===== config.mk =====
export PLATFORM = ihp-sg13g2
export DESIGN_NAME = hash_update_arbiter
export DESIGN_NICKNAME = d
export VERILOG_FILES = /design/src/rtl/hash_update_arbiter.sv
export SDC_FILE = /design/constraint.sdc
export NUM_CORES = 1
export LEC_CHECK = 0
export BUFFER_PORTS_ARGS = -buffer_cell sg13g2_buf_4
export CAP_MARGIN = 20
export CORE_UTILIZATION = 51
export DETAILED_ROUTE_END_ITERATION = 8
export MAX_ROUTING_LAYER = Metal4
export PLACE_DENSITY = 0.9
export SLEW_MARGIN = 20
export SYNTH_ARGS = -nofsm -noshare
export SYNTH_HDL_FRONTEND = slang
export SYNTH_SLANG_ARGS = --single-unit

===== constraint.sdc =====
create_clock -name clk -period 2.6 [get_ports clk]
set_clock_uncertainty 0.15 [all_clocks]
set_input_delay 0.13 -clock clk [delete_from_list [all_inputs] [get_ports clk]]
set_output_delay 0.13 -clock clk [all_outputs]
set_load 0.01 [all_outputs]

===== src/rtl/hash_update_arbiter.sv =====
// N-to-1 round-robin arbiter with a registered output for hash-table update words.
// Define HASH_UPD_ARB_STATS_EN to add per-channel grant counters (grant_cnt, stats_clr).
module hash_update_arbiter #(
  parameter  int NUM_CH = 4,
  parameter  int DATA_W = 128,
  localparam int CH_W   = $clog2(NUM_CH)
) (
  input  logic                     clk,
  input  logic                     rst_n,
  input  logic [NUM_CH-1:0]        in_valid,
  output logic [NUM_CH-1:0]        in_ready,
  input  logic [NUM_CH*DATA_W-1:0] in_data,
  output logic                     out_valid,
  input  logic                     out_ready,
  output logic [DATA_W-1:0]        out_data,
  output logic [CH_W-1:0]          out_ch
`ifdef HASH_UPD_ARB_STATS_EN
  ,
  input  logic                     stats_clr,
  output logic [NUM_CH*32-1:0]     grant_cnt
`endif
);

  logic              out_valid_q, out_valid_d;
  logic [DATA_W-1:0] out_data_q, out_data_d;
  logic [CH_W-1:0]   out_ch_q, out_ch_d;
  logic [CH_W-1:0]   rr_ptr_q, rr_ptr_d;

  logic [CH_W-1:0]   win;
  logic              any;
  logic              accept;
  logic              load;

  // Rotated priority search; the modulo keeps odd NUM_CH off unused indices.
  always_comb begin
    win = '0;
    any = 1'b0;
    for (int k = 0; k < NUM_CH; k++) begin
      if (!any && in_valid[(int'(rr_ptr_q) + k) % NUM_CH]) begin
        any = 1'b1;
        win = CH_W'((int'(rr_ptr_q) + k) % NUM_CH);
      end
    end
  end

  // rst_n gates accept so no handshake is offered while held in reset.
  assign accept   = rst_n & (!out_valid_q | out_ready);
  assign load     = accept & any;
  assign in_ready = load ? (NUM_CH'(1) << win) : '0;

  always_comb begin
    out_valid_d = out_valid_q;
    out_data_d  = out_data_q;
    out_ch_d    = out_ch_q;
    rr_ptr_d    = rr_ptr_q;
    if (load) begin
      out_valid_d = 1'b1;
      out_data_d  = in_data[int'(win)*DATA_W +: DATA_W];
      out_ch_d    = win;
      rr_ptr_d    = (win == CH_W'(NUM_CH-1)) ? '0 : win + CH_W'(1);
    end else if (out_ready) begin
      out_valid_d = 1'b0;
    end
  end

  always_ff @(posedge clk or negedge rst_n) begin
    if (!rst_n) begin
      out_valid_q <= 1'b0;
      out_data_q  <= '0;
      out_ch_q    <= '0;
      rr_ptr_q    <= '0;
    end else begin
      out_valid_q <= out_valid_d;
      out_data_q  <= out_data_d;
      out_ch_q    <= out_ch_d;
      rr_ptr_q    <= rr_ptr_d;
    end
  end

  assign out_valid = out_valid_q;
  assign out_data  = out_data_q;
  assign out_ch    = out_ch_q;

`ifdef HASH_UPD_ARB_STATS_EN
  logic [31:0] cnt_q [NUM_CH];

  // Clear beats a coincident grant; counters stick at all-ones.
  always_ff @(posedge clk or negedge rst_n) begin
    if (!rst_n) begin
      for (int i = 0; i < NUM_CH; i++) cnt_q[i] <= '0;
    end else begin
      for (int i = 0; i < NUM_CH; i++) begin
        if (stats_clr) begin
          cnt_q[i] <= '0;
        end else if (load && win == CH_W'(i) && cnt_q[i] != '1) begin
          cnt_q[i] <= cnt_q[i] + 32'd1;
        end
      end
    end
  end

  for (genvar g = 0; g < NUM_CH; g++) begin : g_cnt
    assign grant_cnt[g*32 +: 32] = cnt_q[g];
  end
`endif

endmodule


==> results.md, run 1 <==
- The number of nets in the synthesized netlist is about 1.8k.
- The synthesized netlist contains 24 unique library cells.
- For this run, the number of Yosys warnings is 1.
- The floorplan die height is about 220 um.
- The average cell area after synthesis is roughly 13 um^2.
- The number of buffers added by the clock tree synthesis step is between 40 and 50.
- The synthesized netlist occupies a cell area of 0.0178 mm^2.
- After clock tree synthesis, the repair step resized 0 gates.
- The largest total area in the synthesized netlist belongs to dfrbpq_1.
- The master cell of the clock root buffer is buf_8.
- The run ended at clock tree synthesis.
- The first error in the log reads "[ERROR DPL-0038] Utilization greater than 100%, impossible to legalize".
- The die outline width is between 200 and 250 um.
- The number of buffers between clock root and the deepest sink is 3.
- The number of buffers inserted for hold repair after clock tree synthesis is roughly 420.
- The post-placement setup slack is 604 ps.
- The sequential area share after synthesis is between 30% and 40%.
- The count of buffers inserted at the top-level ports is 653.
- After synthesis, the cell types taking the most area are dfrbpq_1, nor4_1, a21oi_1.
- The main flop type after synthesis is dfrbpq_1.
- The total of flip-flops plus latches after synthesis is roughly 130.
- The total setup buffers inserted after CTS is 0.
- The HPWL after detailed placement is around 65000 um.
- During I/O placement, the number of pins put on the boundary was around 650.
- The number of standard cells after synthesis is about 1.3k.
- The run stopped with a tool error.
- Counting every sink on the clock net gives between 100 and 150.
- The final weighted congestion of routability-driven global placement is a little under 0.8.
- The number of rows created at floorplan is 49.
- The H-tree generated during clock tree synthesis spans 5 levels.
- The starting utilization of the core area is about half.
- After synthesis, the largest area contributor takes up between 30% and 40% of total cell area.
## kinds of logic after synthesis
group	after synthesis	synth area share, %
simple gates	393	22.0
buf+inv	398	15.9
flops	133	36.6
compound gates	373	23.2
mux	23	2.34
## Yosys cell counts (all sizes together), types with 2 or more instances
| cell type | n |
|---|---|
| buf | 162 |
| nor2b | 4 |
| nor3 | 3 |
| a21oi | 215 |
| and2 | 2 |
| nand3b | 46 |
| nand2b | 5 |
| nor2 | 109 |
| dfrbpq | 133 |
| inv | 236 |
| nor4 | 210 |
| a22oi | 23 |
| nand3 | 2 |
| or3 | 2 |
| nand2 | 8 |
| a221oi | 129 |
| mux2 | 23 |
| o21ai | 5 |
## through the flow
step / cells / area (um^2) / hold WS, ps
after floorplan: 1320 / 17800 / 77.0
after global placement: 2064 / 27600 / 128
after detailed placement: 2064 / 27600 / 142
==> run 2: changes to the inputs <==
--- a/config.mk
+++ b/config.mk
@@ -7,10 +7,9 @@
 export LEC_CHECK = 0
 export BUFFER_PORTS_ARGS = -buffer_cell sg13g2_buf_4
 export CAP_MARGIN = 20
-export CORE_UTILIZATION = 51
+export CORE_UTILIZATION = 40
 export DETAILED_ROUTE_END_ITERATION = 8
-export MAX_ROUTING_LAYER = Metal4
-export PLACE_DENSITY = 0.9
+export PLACE_DENSITY_LB_ADDON = 0.15
 export SLEW_MARGIN = 20
 export SYNTH_ARGS = -nofsm -noshare
 export SYNTH_HDL_FRONTEND = slang
==> run 2 against run 1 <==
  * Area after synthesis did not move
  * The flow now finishes, with violations (fanout limit, setup timing)
  * Synthesized cell count unchanged
==> results.md, run 2 <==
- The unique cell type count in the Yosys netlist is 24 (unchanged).
- The finished cells cover between 0.03 and 0.04 mm^2.
- The netlist area before placement is 0.0178 mm^2 (unchanged).
- The clock-pin slew of the registers on the worst-case setup and hold paths is approximately 30 ps.
- The tightest min-delay check is of the input pin to flip-flop type.
- The number of standard cells after synthesis is 1320 (unchanged).
- The initial antenna violation count is 0.
- The power density relative to cell area is 325 mW/mm^2.
- The TritonCTS clock tree is done.
- The number of buffers added by the clock tree synthesis step came to 49 (unchanged).
- Sorting the synthesized cells by area gives the leading types as dfrbpq_1, nor4_1, a21oi_1.
- The net count of the finished layout is 3041.
- The library cell used most frequently in the layout, excluding fill and tap cells, is buf_4.
- The number of violations of the max-capacitance limit is 0.
- In this run the most critical hold path is launched from in_data[406].
- The signal on the critical path passes through nand2b_1 > a21oi_2 > buf_4 > buf_2 > buf_1 > buf_1 > nor4_1 > a21oi_1 > dlygate4sd3_1 > a221oi_1 > dlygate4sd3_1.
- The highest fanout seen on the critical path is 8.
- The core region is 0.0437 mm^2.
- The growth of design area from synthesis to finish is 103%.
- The reg-to-reg endpoint is out_data[21].
- By count the netlist is led by inv_1, a21oi_1, nor4_1, dfrbpq_1, a221oi_1.
- The number of nets in the synthesized netlist came to 1839 (unchanged).
- Based on the critical path, the design can be clocked at up to approximately 380 MHz.
- The top-level port count is 654 (unchanged).
- The post-detailed-placement cell area is 0.0276 mm^2 (+0.16%).
- The number of sinks handled by clock tree synthesis came to 133 (unchanged).
- The proportion of netlist area held by the largest area contributor is 36.6% (unchanged).
- For this run, global-route usage on Metal2 was measured as a little under 50%.
- The final reports fail on fanout limit, setup timing.
- The setup path with the least slack is of type flip-flop to flip-flop.
- Clock latency on the worst-skew pair, taken at its later pin, is 370 ps.
- The via count of the first global-routing pass came to between 15k and 20k.
- In this run the register-to-register setup slack is -60 ps.
- For this run, global-route usage on Metal4 was measured as 2.93%.
- In the finished design, the share of the clock period the worst path needs comes to 102%.
- After the first detailed-routing iteration, the DRC count stood at roughly 2.3k.
- The starting utilization of the core area came to 40.7% (-11 points).
- The number of pins with negative max-slew slack in the final report came to 0.
- In the routed design, unresolved DRC markers number 0.
- The count of buffers inserted at the top-level ports is 653 (unchanged).
- The leakage power total is 959 nW.
- The detailed-route wire length is roughly 96000 um.
- At the worst endpoint, the arrival time is approximately 2800 ps.
- The number of filler instances in the final layout is between 1k and 1.5k.
- The endpoint with the worst hold slack is out_data[22].
- The average cell area after synthesis is 13.5 um^2 (unchanged).
- The sequential area share after synthesis is 36.6% (unchanged).
- The number of max-fanout violations in the final report is 1.
- The HPWL after detailed placement is 63300 um (-2.2%).
- The fraction of Metal3 tracks used by global routing is between 20 and 30%.
- The startpoint of the worst-slack reg-to-reg timing path is rr_ptr_q[1].
- The number of rows created at floorplan is 55 (+12%).
- The die outline width is 246 um (+11%).
- The maximum vdd drop is 4.90 mV.
- Among all flip-flop cells after synthesis, the most frequent one is dfrbpq_1.
- The deepest level of the CTS H-tree is 5 (unchanged).
- For the pin with the worst max-slew slack, the measured transition is about 430 ps.
- The worst setup path is captured at a flip-flop.
- At the worst endpoint, the required time is about 2700 ps.
- The largest individual stage delay along the critical path comes from the cell dlygate4sd3_1.
- The count of endpoints failing hold in the final timing report is 0.
- The overflow left after global routing is 0.
- The final weighted congestion of routability-driven global placement was 0.629 (-21%).
- The wire length of the first global-routing pass is ~130000 um.
- The number of antenna diodes is 0.
- The run finished, with violations left.
- The final cell count without fillers is about 2.5k.
- The cell accounting for the most synthesized area is dfrbpq_1.
- The master cell of the clock root buffer is buf_8.
- The final setup violation count is 4.
- The number of instances on the worst hold path is 5.
- The post-detailed-route count of antenna-violating nets is 0.
- In the final layout, the share of cells above drive strength 1 is a little under a third.
- Entering global routing, the biggest net connects 17 pins.
- The die footprint is ~0.060 mm^2.
- The global-route usage over all layers is roughly a fifth.
- For the worst flop-to-flop path, the logic depth is 11.
- The category of the worst setup path launch point is a flip-flop.
- Setup slack on the critical path of the routed design comes to -58.7 ps.
- The number of buffers between clock root and the deepest sink is 3 (unchanged).
- The cell count after placement was 2066 (+0.097%).
- inv_1 is the most common cell in the netlist.
- The detailed router placed 17.3k vias in this run.
- Leaving out fill and tap cells, the most frequent cells in the layout are buf_4, dlygate4sd3_1, inv_1.
- After global routing, the most crowded layer is Metal2.
- Setup repair after global routing could not meet its margin everywhere.
- For this run, the slowest stage of the critical path takes around 430 ps.
- After detailed routing, the number of vias per cell comes to about 7.
- The total of flip-flops plus latches after synthesis is 133 (unchanged).
- The pre-antenna-repair detailed-routing pass consisted of 5 iterations.
- The tap cell count is 0.
- Subtracting the final worst setup slack from the clock period gives approximately 2700 ps.
- After detailed routing, the average wire length per cell comes to around 38 um.
- In this run the tightest slew margin relative to its limit is 82.7%.
- The total setup buffers inserted after CTS is 0 (unchanged).
- The register with the most flip-flops in the layout has roughly 130 of them.
- The floorplan die height is 246 um (+11%).
- The warning count from the yosys run came to 1 (unchanged).
==> run 2: cell counts after synthesis <==
Identical to the previous run, type by type.
==> run 2: what timing repair did <==
| action | 4_1_cts | 5_1_grt |
|---|---|---|
| endpoints found under the hold margin | 131 | 3 |
| endpoints found under the setup margin | 0 | 75 |
| hold buffers | 403 | 5 |
| gates resized for setup | 0 | 70 |
==> run 2: final cells by class <==
| type | instances | area [um^2] | share of cell area (%) |
|---|---|---|---|
| Timing Repair Buffer | 1313 | 18100 | 50.2 |
| Multi-Input combinational cell | 789 | 8610 | 23.9 |
| Sequential cell | 133 | 6520 | 18.1 |
| Clock buffer | 49 | 1500 | 4.17 |
| Inverter | 236 | 1280 | 3.56 |
| Clock inverter | 5 | 27.2 | 0.0755 |
==> run 2: logic make-up after synthesis <==
group,synth area share (%)
mux,2.34
flops,36.6
simple gates,22.0
compound gates,23.2
buf+inv,15.9
==> run 2: how the worst max path moves through the flow <==
stage	startpoint	to	slack, ps	cells after the start
finish	rr_ptr_q[1]	out_data[21]	-60	11
global route	rr_ptr_q[1]	out_data[30]	-150	12
CTS	rr_ptr_q[1]	out_data[27]	6	12
detailed placement	in_valid[2]	out_data[4]	620	9
global placement	in_valid[2]	out_data[5]	680	9
floorplan	rr_ptr_q[1]	out_data[105]	1230	9
==> run 2: metal layers <==
layer	wire length, um	share of wire [%]
Metal5	913	0.95
Metal4	11900	12
Metal3	38900	40
Metal2	44400	46
==> run 2: critical path, delay by kind of cell, from the launching register on <==
kind	cells	cell delay, ps
buffers and inverters	6	1450
AO/OA/AOI/OAI	3	400
AND/OR/NAND/NOR	2	320
flip-flops	1	220
==> run 2: metrics by stage <==
step	TNS (ps)	setup WS, ps	utilization, %	hold WS [ps]	total power, W
after CTS	0	5.62	81.8	32.4	0.0112
after global placement	0	680	63.2	128	0.00719
final	-191	-58.7	82.5	58.9	0.0117
after floorplan	0	1230	-	77.0	0.00536
after detailed placement	0	617	63.2	135	0.00725
after global routing	-780	-153	82.5	12.2	0.0121
==> run 2: report_power, final <==
part	internal, W	switching (W)
clock network	0.00183	0.000879
logic	0.00291	0.00216
registers	0.00361	0.000309
(Power assumes the default switching activity.)
==> run 3: changes to the inputs <==
--- a/config.mk
+++ b/config.mk
@@ -5,11 +5,12 @@
 export SDC_FILE = /design/constraint.sdc
 export NUM_CORES = 1
 export LEC_CHECK = 0
+export ABC_AREA = 1
 export BUFFER_PORTS_ARGS = -buffer_cell sg13g2_buf_4
 export CAP_MARGIN = 20
 export CORE_UTILIZATION = 40
 export DETAILED_ROUTE_END_ITERATION = 8
-export PLACE_DENSITY_LB_ADDON = 0.15
+export PLACE_DENSITY = 0.83
 export SLEW_MARGIN = 20
 export SYNTH_ARGS = -nofsm -noshare
 export SYNTH_HDL_FRONTEND = slang
==> run 3 against run 2 <==
  * Critical path depth up 6
  * Design area down 0.75%
  * Via count rose by 2.8%
  * Register-to-register slack improved by 130 ps
  * Worst hold slack worse by 64 ps
  * Sequential cell count is the same
  * The run ends with hold timing, fanout limit unresolved
  * Critical path type unchanged
==> results.md, run 3 <==
- The flow ran to the end, but the final reports show violations.
- The checks that failed: hold timing, fanout limit.
- The average routed wire per standard cell is 40.0 um (+5.0%).
- The length of the first detailed-routing pass in iterations was 5 (unchanged).
- The number of nets in the synthesized netlist is 1883 (+2.4%).
- The count of buffers inserted at the top-level ports was 653 (unchanged).
- The largest stage delay on the critical path is 230 ps (-200 ps).
- The count of endpoints failing hold in the final timing report was 1 (+1).
- The deepest level of the CTS H-tree is 5 (unchanged).
- By count the netlist is led by nand3_1, nand2_1, a21oi_1, nor2_1, dfrbpq_1.
- From synthesis to final layout, the design area changed by 110%.
- The data arrival time at the worst-slack endpoint is 2600 ps (-170 ps).
- TritonCTS built the clock tree.
- The critical path required time is 2670 ps (-40 ps).
- The overflow left after global routing is 0 (unchanged).
- The die footprint is 0.0584 mm^2 (-3.5%).
- The post-placement setup slack is 93.2 ps (-523 ps).
- The die outline width is 242 um (-1.8%).
- The number of vias per cell came to 6.82 (-0.56%).
- The worst slew slack as a fraction of its limit was 83.5% (+0.74 points).
- The global-route usage over all layers was 22.4% (+3.2 points).
- The final design utilization is 85.1% (+2.6 points).
- The highest fanout seen on the critical path came to 8 (unchanged).
- The fraction of the cycle the final worst path needs is 97.3% (-4.9 points).
- The kind of end point of the critical path is a flip-flop.
- The detailed-route wire length is 104000 um (+8.6%).
- The post-route worst hold slack is -5.06 ps (-64.0 ps).
- The final critical delay including setup and external delays is 2530 ps (-128 ps).
- The fraction of layout cells with a size suffix above 1 is 29.3% (-1.4 points).
- The vias after detailed routing was 17.8k (+2.8%).
- The critical path class is flip-flop to flip-flop.
- The number of violations of the max-capacitance limit is 0 (unchanged).
- The worst-case reg-to-reg path depth is 17 (+6).
- In the post-synthesis netlist, the biggest area contributors are dfrbpq_1, nand3_1, a21oi_1.
- The count of routing violations after the opening detailed-route iteration came to 2674 (+17%).
- The most common cell in the synthesized netlist is nand3_1.
- The cell accounting for the most synthesized area is dfrbpq_1.
- The via count of the first global-routing pass was 16.8k (+3.9%).
- The leading cell type in the layout, fill and taps excluded is buf_4.
- The number of antenna diodes was 0 (unchanged).
- The largest net degree at the start of global routing is 17 (unchanged).
- The clock-pin slew of the registers on the worst-case setup and hold paths is 30 ps (about the same).
- The minimum setup slack in the final design is 69.5 ps (+128 ps).
- The min-delay analysis places its worst path in the category input pin to flip-flop.
- The initial antenna violation count is 0 (unchanged).
- The main flop type after synthesis is dfrbpq_1.
- The maximum achievable frequency was 395 MHz (+5.1%).
- The measured slew at the worst slew-check pin came to 414 ps (-18.6 ps).
- The final setup violation count was 0 (-4).
- The netlist area before placement is 0.0171 mm^2 (-4.1%).
- The cell with the largest stage delay on the worst path is buf_1.
- The final weighted congestion of routability-driven global placement is 0.649 (+3.3%).
- The number of pins with negative max-slew slack in the final report is 0 (unchanged).
- The top-level port count is 654 (unchanged).
- The number of standard cells after synthesis is 1364 (+3.3%).
- The sequential area share after synthesis is 38.1% (+1.5 points).
- The number of max-fanout violations in the final report is 1 (unchanged).
- The unique cell type count in the Yosys netlist is 21 (-13%).
- The number of buffers between clock root and the deepest sink is 3 (unchanged).
- The placeable core area is 0.0420 mm^2 (-3.8%).
- The starting utilization of the core area was 40.6% (-0.098 points).
- The warning count from the yosys run is 1 (unchanged).
- The number of buffers added by the clock tree synthesis step was 49 (unchanged).
- The clock network latency to the later pin of the worst-skew pair is 360 ps (about the same).
- The number of instances on the worst hold path is 5 (unchanged).
- The proportion of netlist area held by the largest area contributor is 38.1% (+1.5 points).
- The tap cell count was 0 (unchanged).
- The post-detailed-route count of antenna-violating nets is 0 (unchanged).
- The worst setup path is launched from a flip-flop.
- The number of sinks handled by clock tree synthesis came to 133 (unchanged).
- The net count reported at finish came to 3126 (+2.8%).
- The average cell area after synthesis is 12.5 um^2 (-7.2%).
- In the layout the commonest cells are buf_4, dlygate4sd3_1, nand3_1.
- The number of rows created at floorplan is 54 (-1.8%).
- The floorplan die height was 242 um (-1.8%).
- The flip-flop count of the largest register after layout came to 128 (unchanged).
- The HPWL after detailed placement is 59800 um (-5.6%).
- The wire length of the first global-routing pass is 144000 um (+9.4%).
- The critical path goes through buf_8 > buf_1 > nand2_1 > nand2_1 > nor2_1 > nor2_1 > nand2_1 > nand3_1 > nand2_2 > buf_2 > buf_2 > buf_1 > buf_1 > nand3_1 > nand3_1 > nor2b_1 > nor2_1.
- The total of flip-flops plus latches after synthesis was 133 (unchanged).
- The master cell of the clock root buffer is buf_8.
- The detailed-route DRC error count was 0 (unchanged).
==> run 3: changes by cell type after synthesis, sizes merged, moves of 125 or more <==
cell    change
inv       -222
nand2     +229
nor2b     +125
nand3     +315
nor4      -210
a221oi    -129
==> run 3: metrics by stage <==
step                      cells  TNS (ps)  cell area [um^2]
after global routing       2610      -125             35800
after global placement     2101         0             26900
after detailed placement   2101         0             26900
after CTS                  2587         0             35400
after floorplan            1364         0             17100
final                      2610         0             35800
==> run 3: final timing paths <==
kind	slack (ps)	from	end
setup / recovery	70	rr_ptr_q[0]	out_data[109]
hold / removal	-5	in_data[447]	out_data[63]
setup reg to reg	70	rr_ptr_q[0]	out_data[109]
hold reg to reg	150	out_ch[0]	out_ch[0]
max in group asynchronous	1070	rst_n	out_data[4]
min in group asynchronous	230	rst_n	out_data[102]
==> run 3: area by class of cell <==
type	count	area, um^2
repair buffers	1310	18400
flip-flops and latches	133	6520
fillers	1094	6250
multi-input cells	1099	9260
clock buffers	49	1500
clock inverters	5	27.2
inverters	14	81.6
==> run 3: worst max-delay path, delay by kind of cell (launching register included) <==
kind          cells  cell delay (ps)
buf+inv           6              960
flops             1              210
simple gates     11             1080
==> run 3: what timing repair did <==
action | in CTS | in global routing
endpoints found under the hold margin | 130 | 8
setup endpoints to repair | 1 | 96
resized for setup | 1 | 32
hold buffers | 432 | 8
setup buffers | 0 | 16
pin swaps | 0 | 4
==> run 3: kinds of logic (layout without fill, tap and decap cells) <==
group                     Yosys count  after routing  synth area share [%]
xor gates and xnor gates            2              2                 0.170
AOI/OAI and AO/OA                 208            208                  11.1
DFF                               133            133                  38.1
buffers and inverters             132           1378                  7.72
and+or+nand+nor                   889            889                  42.9
==> run 3: layer usage <==
metal	vias to the layer above	part of all wire [%]	wire, um	global-route usage, %
Metal1	7142	-	-	-
Metal2	8390	40	41600	51.0
Metal3	2082	43	45000	34.4
Metal4	174	16	16200	5.86
Metal5	-	1.5	1620	0.525
Power of run 3 is left out: the tool's default activity adds up to more than one toggle a clock period on the data nets, which glitch-free logic cannot reach.
==> run 4: changes to the inputs <==
--- a/config.mk
+++ b/config.mk
@@ -8,9 +8,11 @@
 export ABC_AREA = 1
 export BUFFER_PORTS_ARGS = -buffer_cell sg13g2_buf_4
 export CAP_MARGIN = 20
-export CORE_UTILIZATION = 40
+export CELL_PAD_IN_SITES_DETAIL_PLACEMENT = 1
+export CELL_PAD_IN_SITES_GLOBAL_PLACEMENT = 1
+export CORE_UTILIZATION = 29
 export DETAILED_ROUTE_END_ITERATION = 8
-export PLACE_DENSITY = 0.83
+export PLACE_DENSITY = 0.88
 export SLEW_MARGIN = 20
 export SYNTH_ARGS = -nofsm -noshare
 export SYNTH_HDL_FRONTEND = slang
==> constraint.sdc (replaced) <==
create_clock -name clk -period 2.1 [get_ports clk]
set_clock_uncertainty 0.15 [all_clocks]
set_input_delay 0.105 -clock clk [delete_from_list [all_inputs] [get_ports clk]]
set_output_delay 0.105 -clock clk [all_outputs]
set_load 0.01 [all_outputs]
==> run 4 against run 3 <==
  * The flow finishes with violations (hold timing, fanout limit, setup timing)
  * Maximum frequency increased by 18%
  * Worst hold slack got worse by 17 ps
  * Largest cell class unchanged
  * Count of clock-buffer cells in the layout unchanged
  * Worst setup slack got worse by 110 ps
  * Critical path depth unchanged
  * Design area increased by 5.1%
  * Core utilization decreased by 20 points
  * Highest routed layer unchanged
  * Via count increased by 5.9%
  * Non-clock buffer count increased by 79
  * Sequential share of layout area decreased by 0.87 points
  * Register-to-register slack got worse by 110 ps
==> results.md, run 4 (same netlist as run 3, synthesis figures left out) <==
- The fraction of the cycle the final worst path needs is 102% (+4.7 points).
- The length of the first detailed-routing pass in iterations is 5 (unchanged).
- The tap cell count was 0 (unchanged).
- The post-route worst hold slack is -21.7 ps (-16.7 ps).
- The number of pins with negative max-slew slack in the final report is 0 (unchanged).
- The vias after detailed routing was 18.8k (+5.9%).
- The signal on the critical path passes through buf_8 > inv_4 > buf_2 > nand2_2 > nand2_2 > nor2_2 > nor2_2 > nand2_2 > nand3_1 > nand2_2 > buf_8 > nor2_2 > buf_4 > buf_1 > a21oi_1 > nor2b_1 > nor2_1.
- The library cell used most frequently in the layout, excluding fill and tap cells, is buf_4.
- The deepest level of the CTS H-tree is 5 (unchanged).
- The initial antenna violation count is 2 (+2).
- The average routed wire per standard cell is 50.1 um (+25%).
- The run finished, with violations left.
- The number of rows created at floorplan was 63 (+17%).
- The net count reported at finish is 3205 (+2.5%).
- The growth of design area from synthesis to finish is 120%.
- The die outline width is 278 um (+15%).
- The starting utilization of the core area is 29.6% (-11 points).
- The largest net degree at the start of global routing came to 17 (unchanged).
- The number of filler instances in the final layout is 3808 (+250%).
- The top cell types in the final layout, fill and taps aside, are buf_4, dlygate4sd3_1, nand3_1.
- The number of vias per cell was 6.99 (+2.6%).
- The path category of the worst min-delay check is input pin to flip-flop.
- The largest stage delay on the critical path is 210 ps (-20 ps).
- The number of buffers between clock root and the deepest sink is 3 (unchanged).
- The top-level port count came to 654 (unchanged).
- The flip-flop count of the largest register after layout was 128 (unchanged).
- The placeable core area was 0.0577 mm^2 (+37%).
- The minimum setup slack in the final design is -42.0 ps (-112 ps).
- The maximum achievable frequency is 467 MHz (+18%).
- The final critical delay including setup and external delays is 2140 ps (-388 ps).
- Clock tree synthesis selected as its root buffer the cell buf_8.
- The clock-pin slew of the registers on the worst-case setup and hold paths is 30 ps (about the same).
- The worst slew slack as a fraction of its limit is 85.8% (+2.3 points).
- The worst setup path is captured at a flip-flop.
- The number of violations of the max-capacitance limit is 0 (unchanged).
- The critical path class is flip-flop to flip-flop.
- The sequential cell area in the final layout is 0.00652 mm^2 (about the same).
- The post-detailed-route count of antenna-violating nets is 0 (unchanged).
- The fraction of layout cells with a size suffix above 1 is 32.6% (+3.3 points).
- The highest fanout seen on the critical path came to 8 (unchanged).
- The clock network latency to the later pin of the worst-skew pair is 370 ps (about the same).
- The global-route usage over all layers is 19.7% (-2.7 points).
- The die footprint is 0.0771 mm^2 (+32%).
- By instance count, the cell type seen most on the critical path is nand2_2.
- The via count of the first global-routing pass is 17.3k (+2.8%).
- The slowest stage of the critical path belongs to the cell dfrbpq_2.
- The final setup violation count is 8 (+8).
- The overflow left after global routing came to 0 (unchanged).
- The category of the worst setup path launch point is a flip-flop.
- The checks that failed: hold timing, fanout limit, setup timing.
- The number of buffers added by the clock tree synthesis step is 49 (unchanged).
- The detailed-route wire length is 135000 um (+29%).
- TritonCTS built the clock tree.
- The number of max-fanout violations in the final report is 1 (unchanged).
- The number of sinks handled by clock tree synthesis is 133 (unchanged).
- The design area is 0.0376 mm^2 (+5.1%).
- The detailed-route DRC error count is 0 (unchanged).
- The HPWL after detailed placement is 68900 um (+15%).
- Setup repair after global routing could not meet its margin everywhere.
- The wire length of the first global-routing pass came to 163000 um (+14%).
- The data arrival time at the worst-slack endpoint was 2210 ps (-390 ps).
- The measured slew at the worst slew-check pin is 356 ps (-58.2 ps).
- The post-detailed-placement cell area came to 0.0273 mm^2 (+1.8%).
- The final weighted congestion of routability-driven global placement came to 0.637 (-1.9%).
- The floorplan die height is 278 um (+15%).
- The count of endpoints failing hold in the final timing report was 1 (unchanged).
- The critical path required time was 2170 ps (-500 ps).
- The count of buffers inserted at the top-level ports is 653 (unchanged).
- The area occupied by multi-input gates is 0.00942 mm^2 (+1.8%).
- The count of routing violations after the opening detailed-route iteration was 2639 (-1.3%).
==> run 4: cell type report <==
| class | instances | share of cell area [%] |
|---|---|---|
| diodes | 3 | 0.0434 |
| clock buffers | 49 | 4.00 |
| clock inverters | 5 | 0.0724 |
| inverters | 14 | 0.222 |
| multi-input cells | 1099 | 25.1 |
| flip-flops and latches | 133 | 17.3 |
| repair buffers | 1389 | 53.3 |
==> run 4: timing repair <==
item	CTS	global route
setup endpoints to repair	23	131
setup buffers	2	10
hold buffers	437	60
resized for setup	14	124
pin swaps	2	10
hold endpoints to repair	133	60
==> run 4: worst max-delay path, delay by kind of cell, from the launching register on <==
family	cells	cell delay, ps
AO/OA/AOI/OAI	1	100
buffers and inverters	6	670
AND/OR/NAND/NOR	10	860
flip-flops	1	210
==> run 4: stage by stage <==
step / util [%] / TNS [ps] / std cells / setup slack, ps
final: 65.1 / -123 / 2692 / -42.0
after global placement: 47.3 / 0 / 2127 / 50.8
after floorplan: - / 0 / 1364 / 502
after CTS: 62.5 / -13.5 / 2620 / -13.5
after global routing: 65.1 / -5410 / 2691 / -173
after detailed placement: 47.3 / -376 / 2127 / -60.9
==> run 4: worst paths after layout <==
kind                            endpoint    startpoint  depth (start not counted)  slack, ps
min                          out_data[3]  in_data[259]                          5        -20
max                         out_data[12]   rr_ptr_q[0]                         17        -40
max in group asynchronous   out_data[31]         rst_n                          6        580
max reg2reg                 out_data[12]   rr_ptr_q[0]                         17        -40
min in group asynchronous  out_data[119]         rst_n                          3        410
min reg2reg                 out_data[67]  out_data[67]                          2        160
==> run 4: per-layer routing <==
layer,wire [um],track usage [%],vias to the layer above,part of all wire [%]
Metal1,-,-,7303,-
Metal2,59200,47.0,9417,44
Metal3,54100,28.7,1989,40
Metal4,20200,5.02,120,15
Metal5,1250,0.261,-,0.93
Power of run 4 is left out for the same reason.
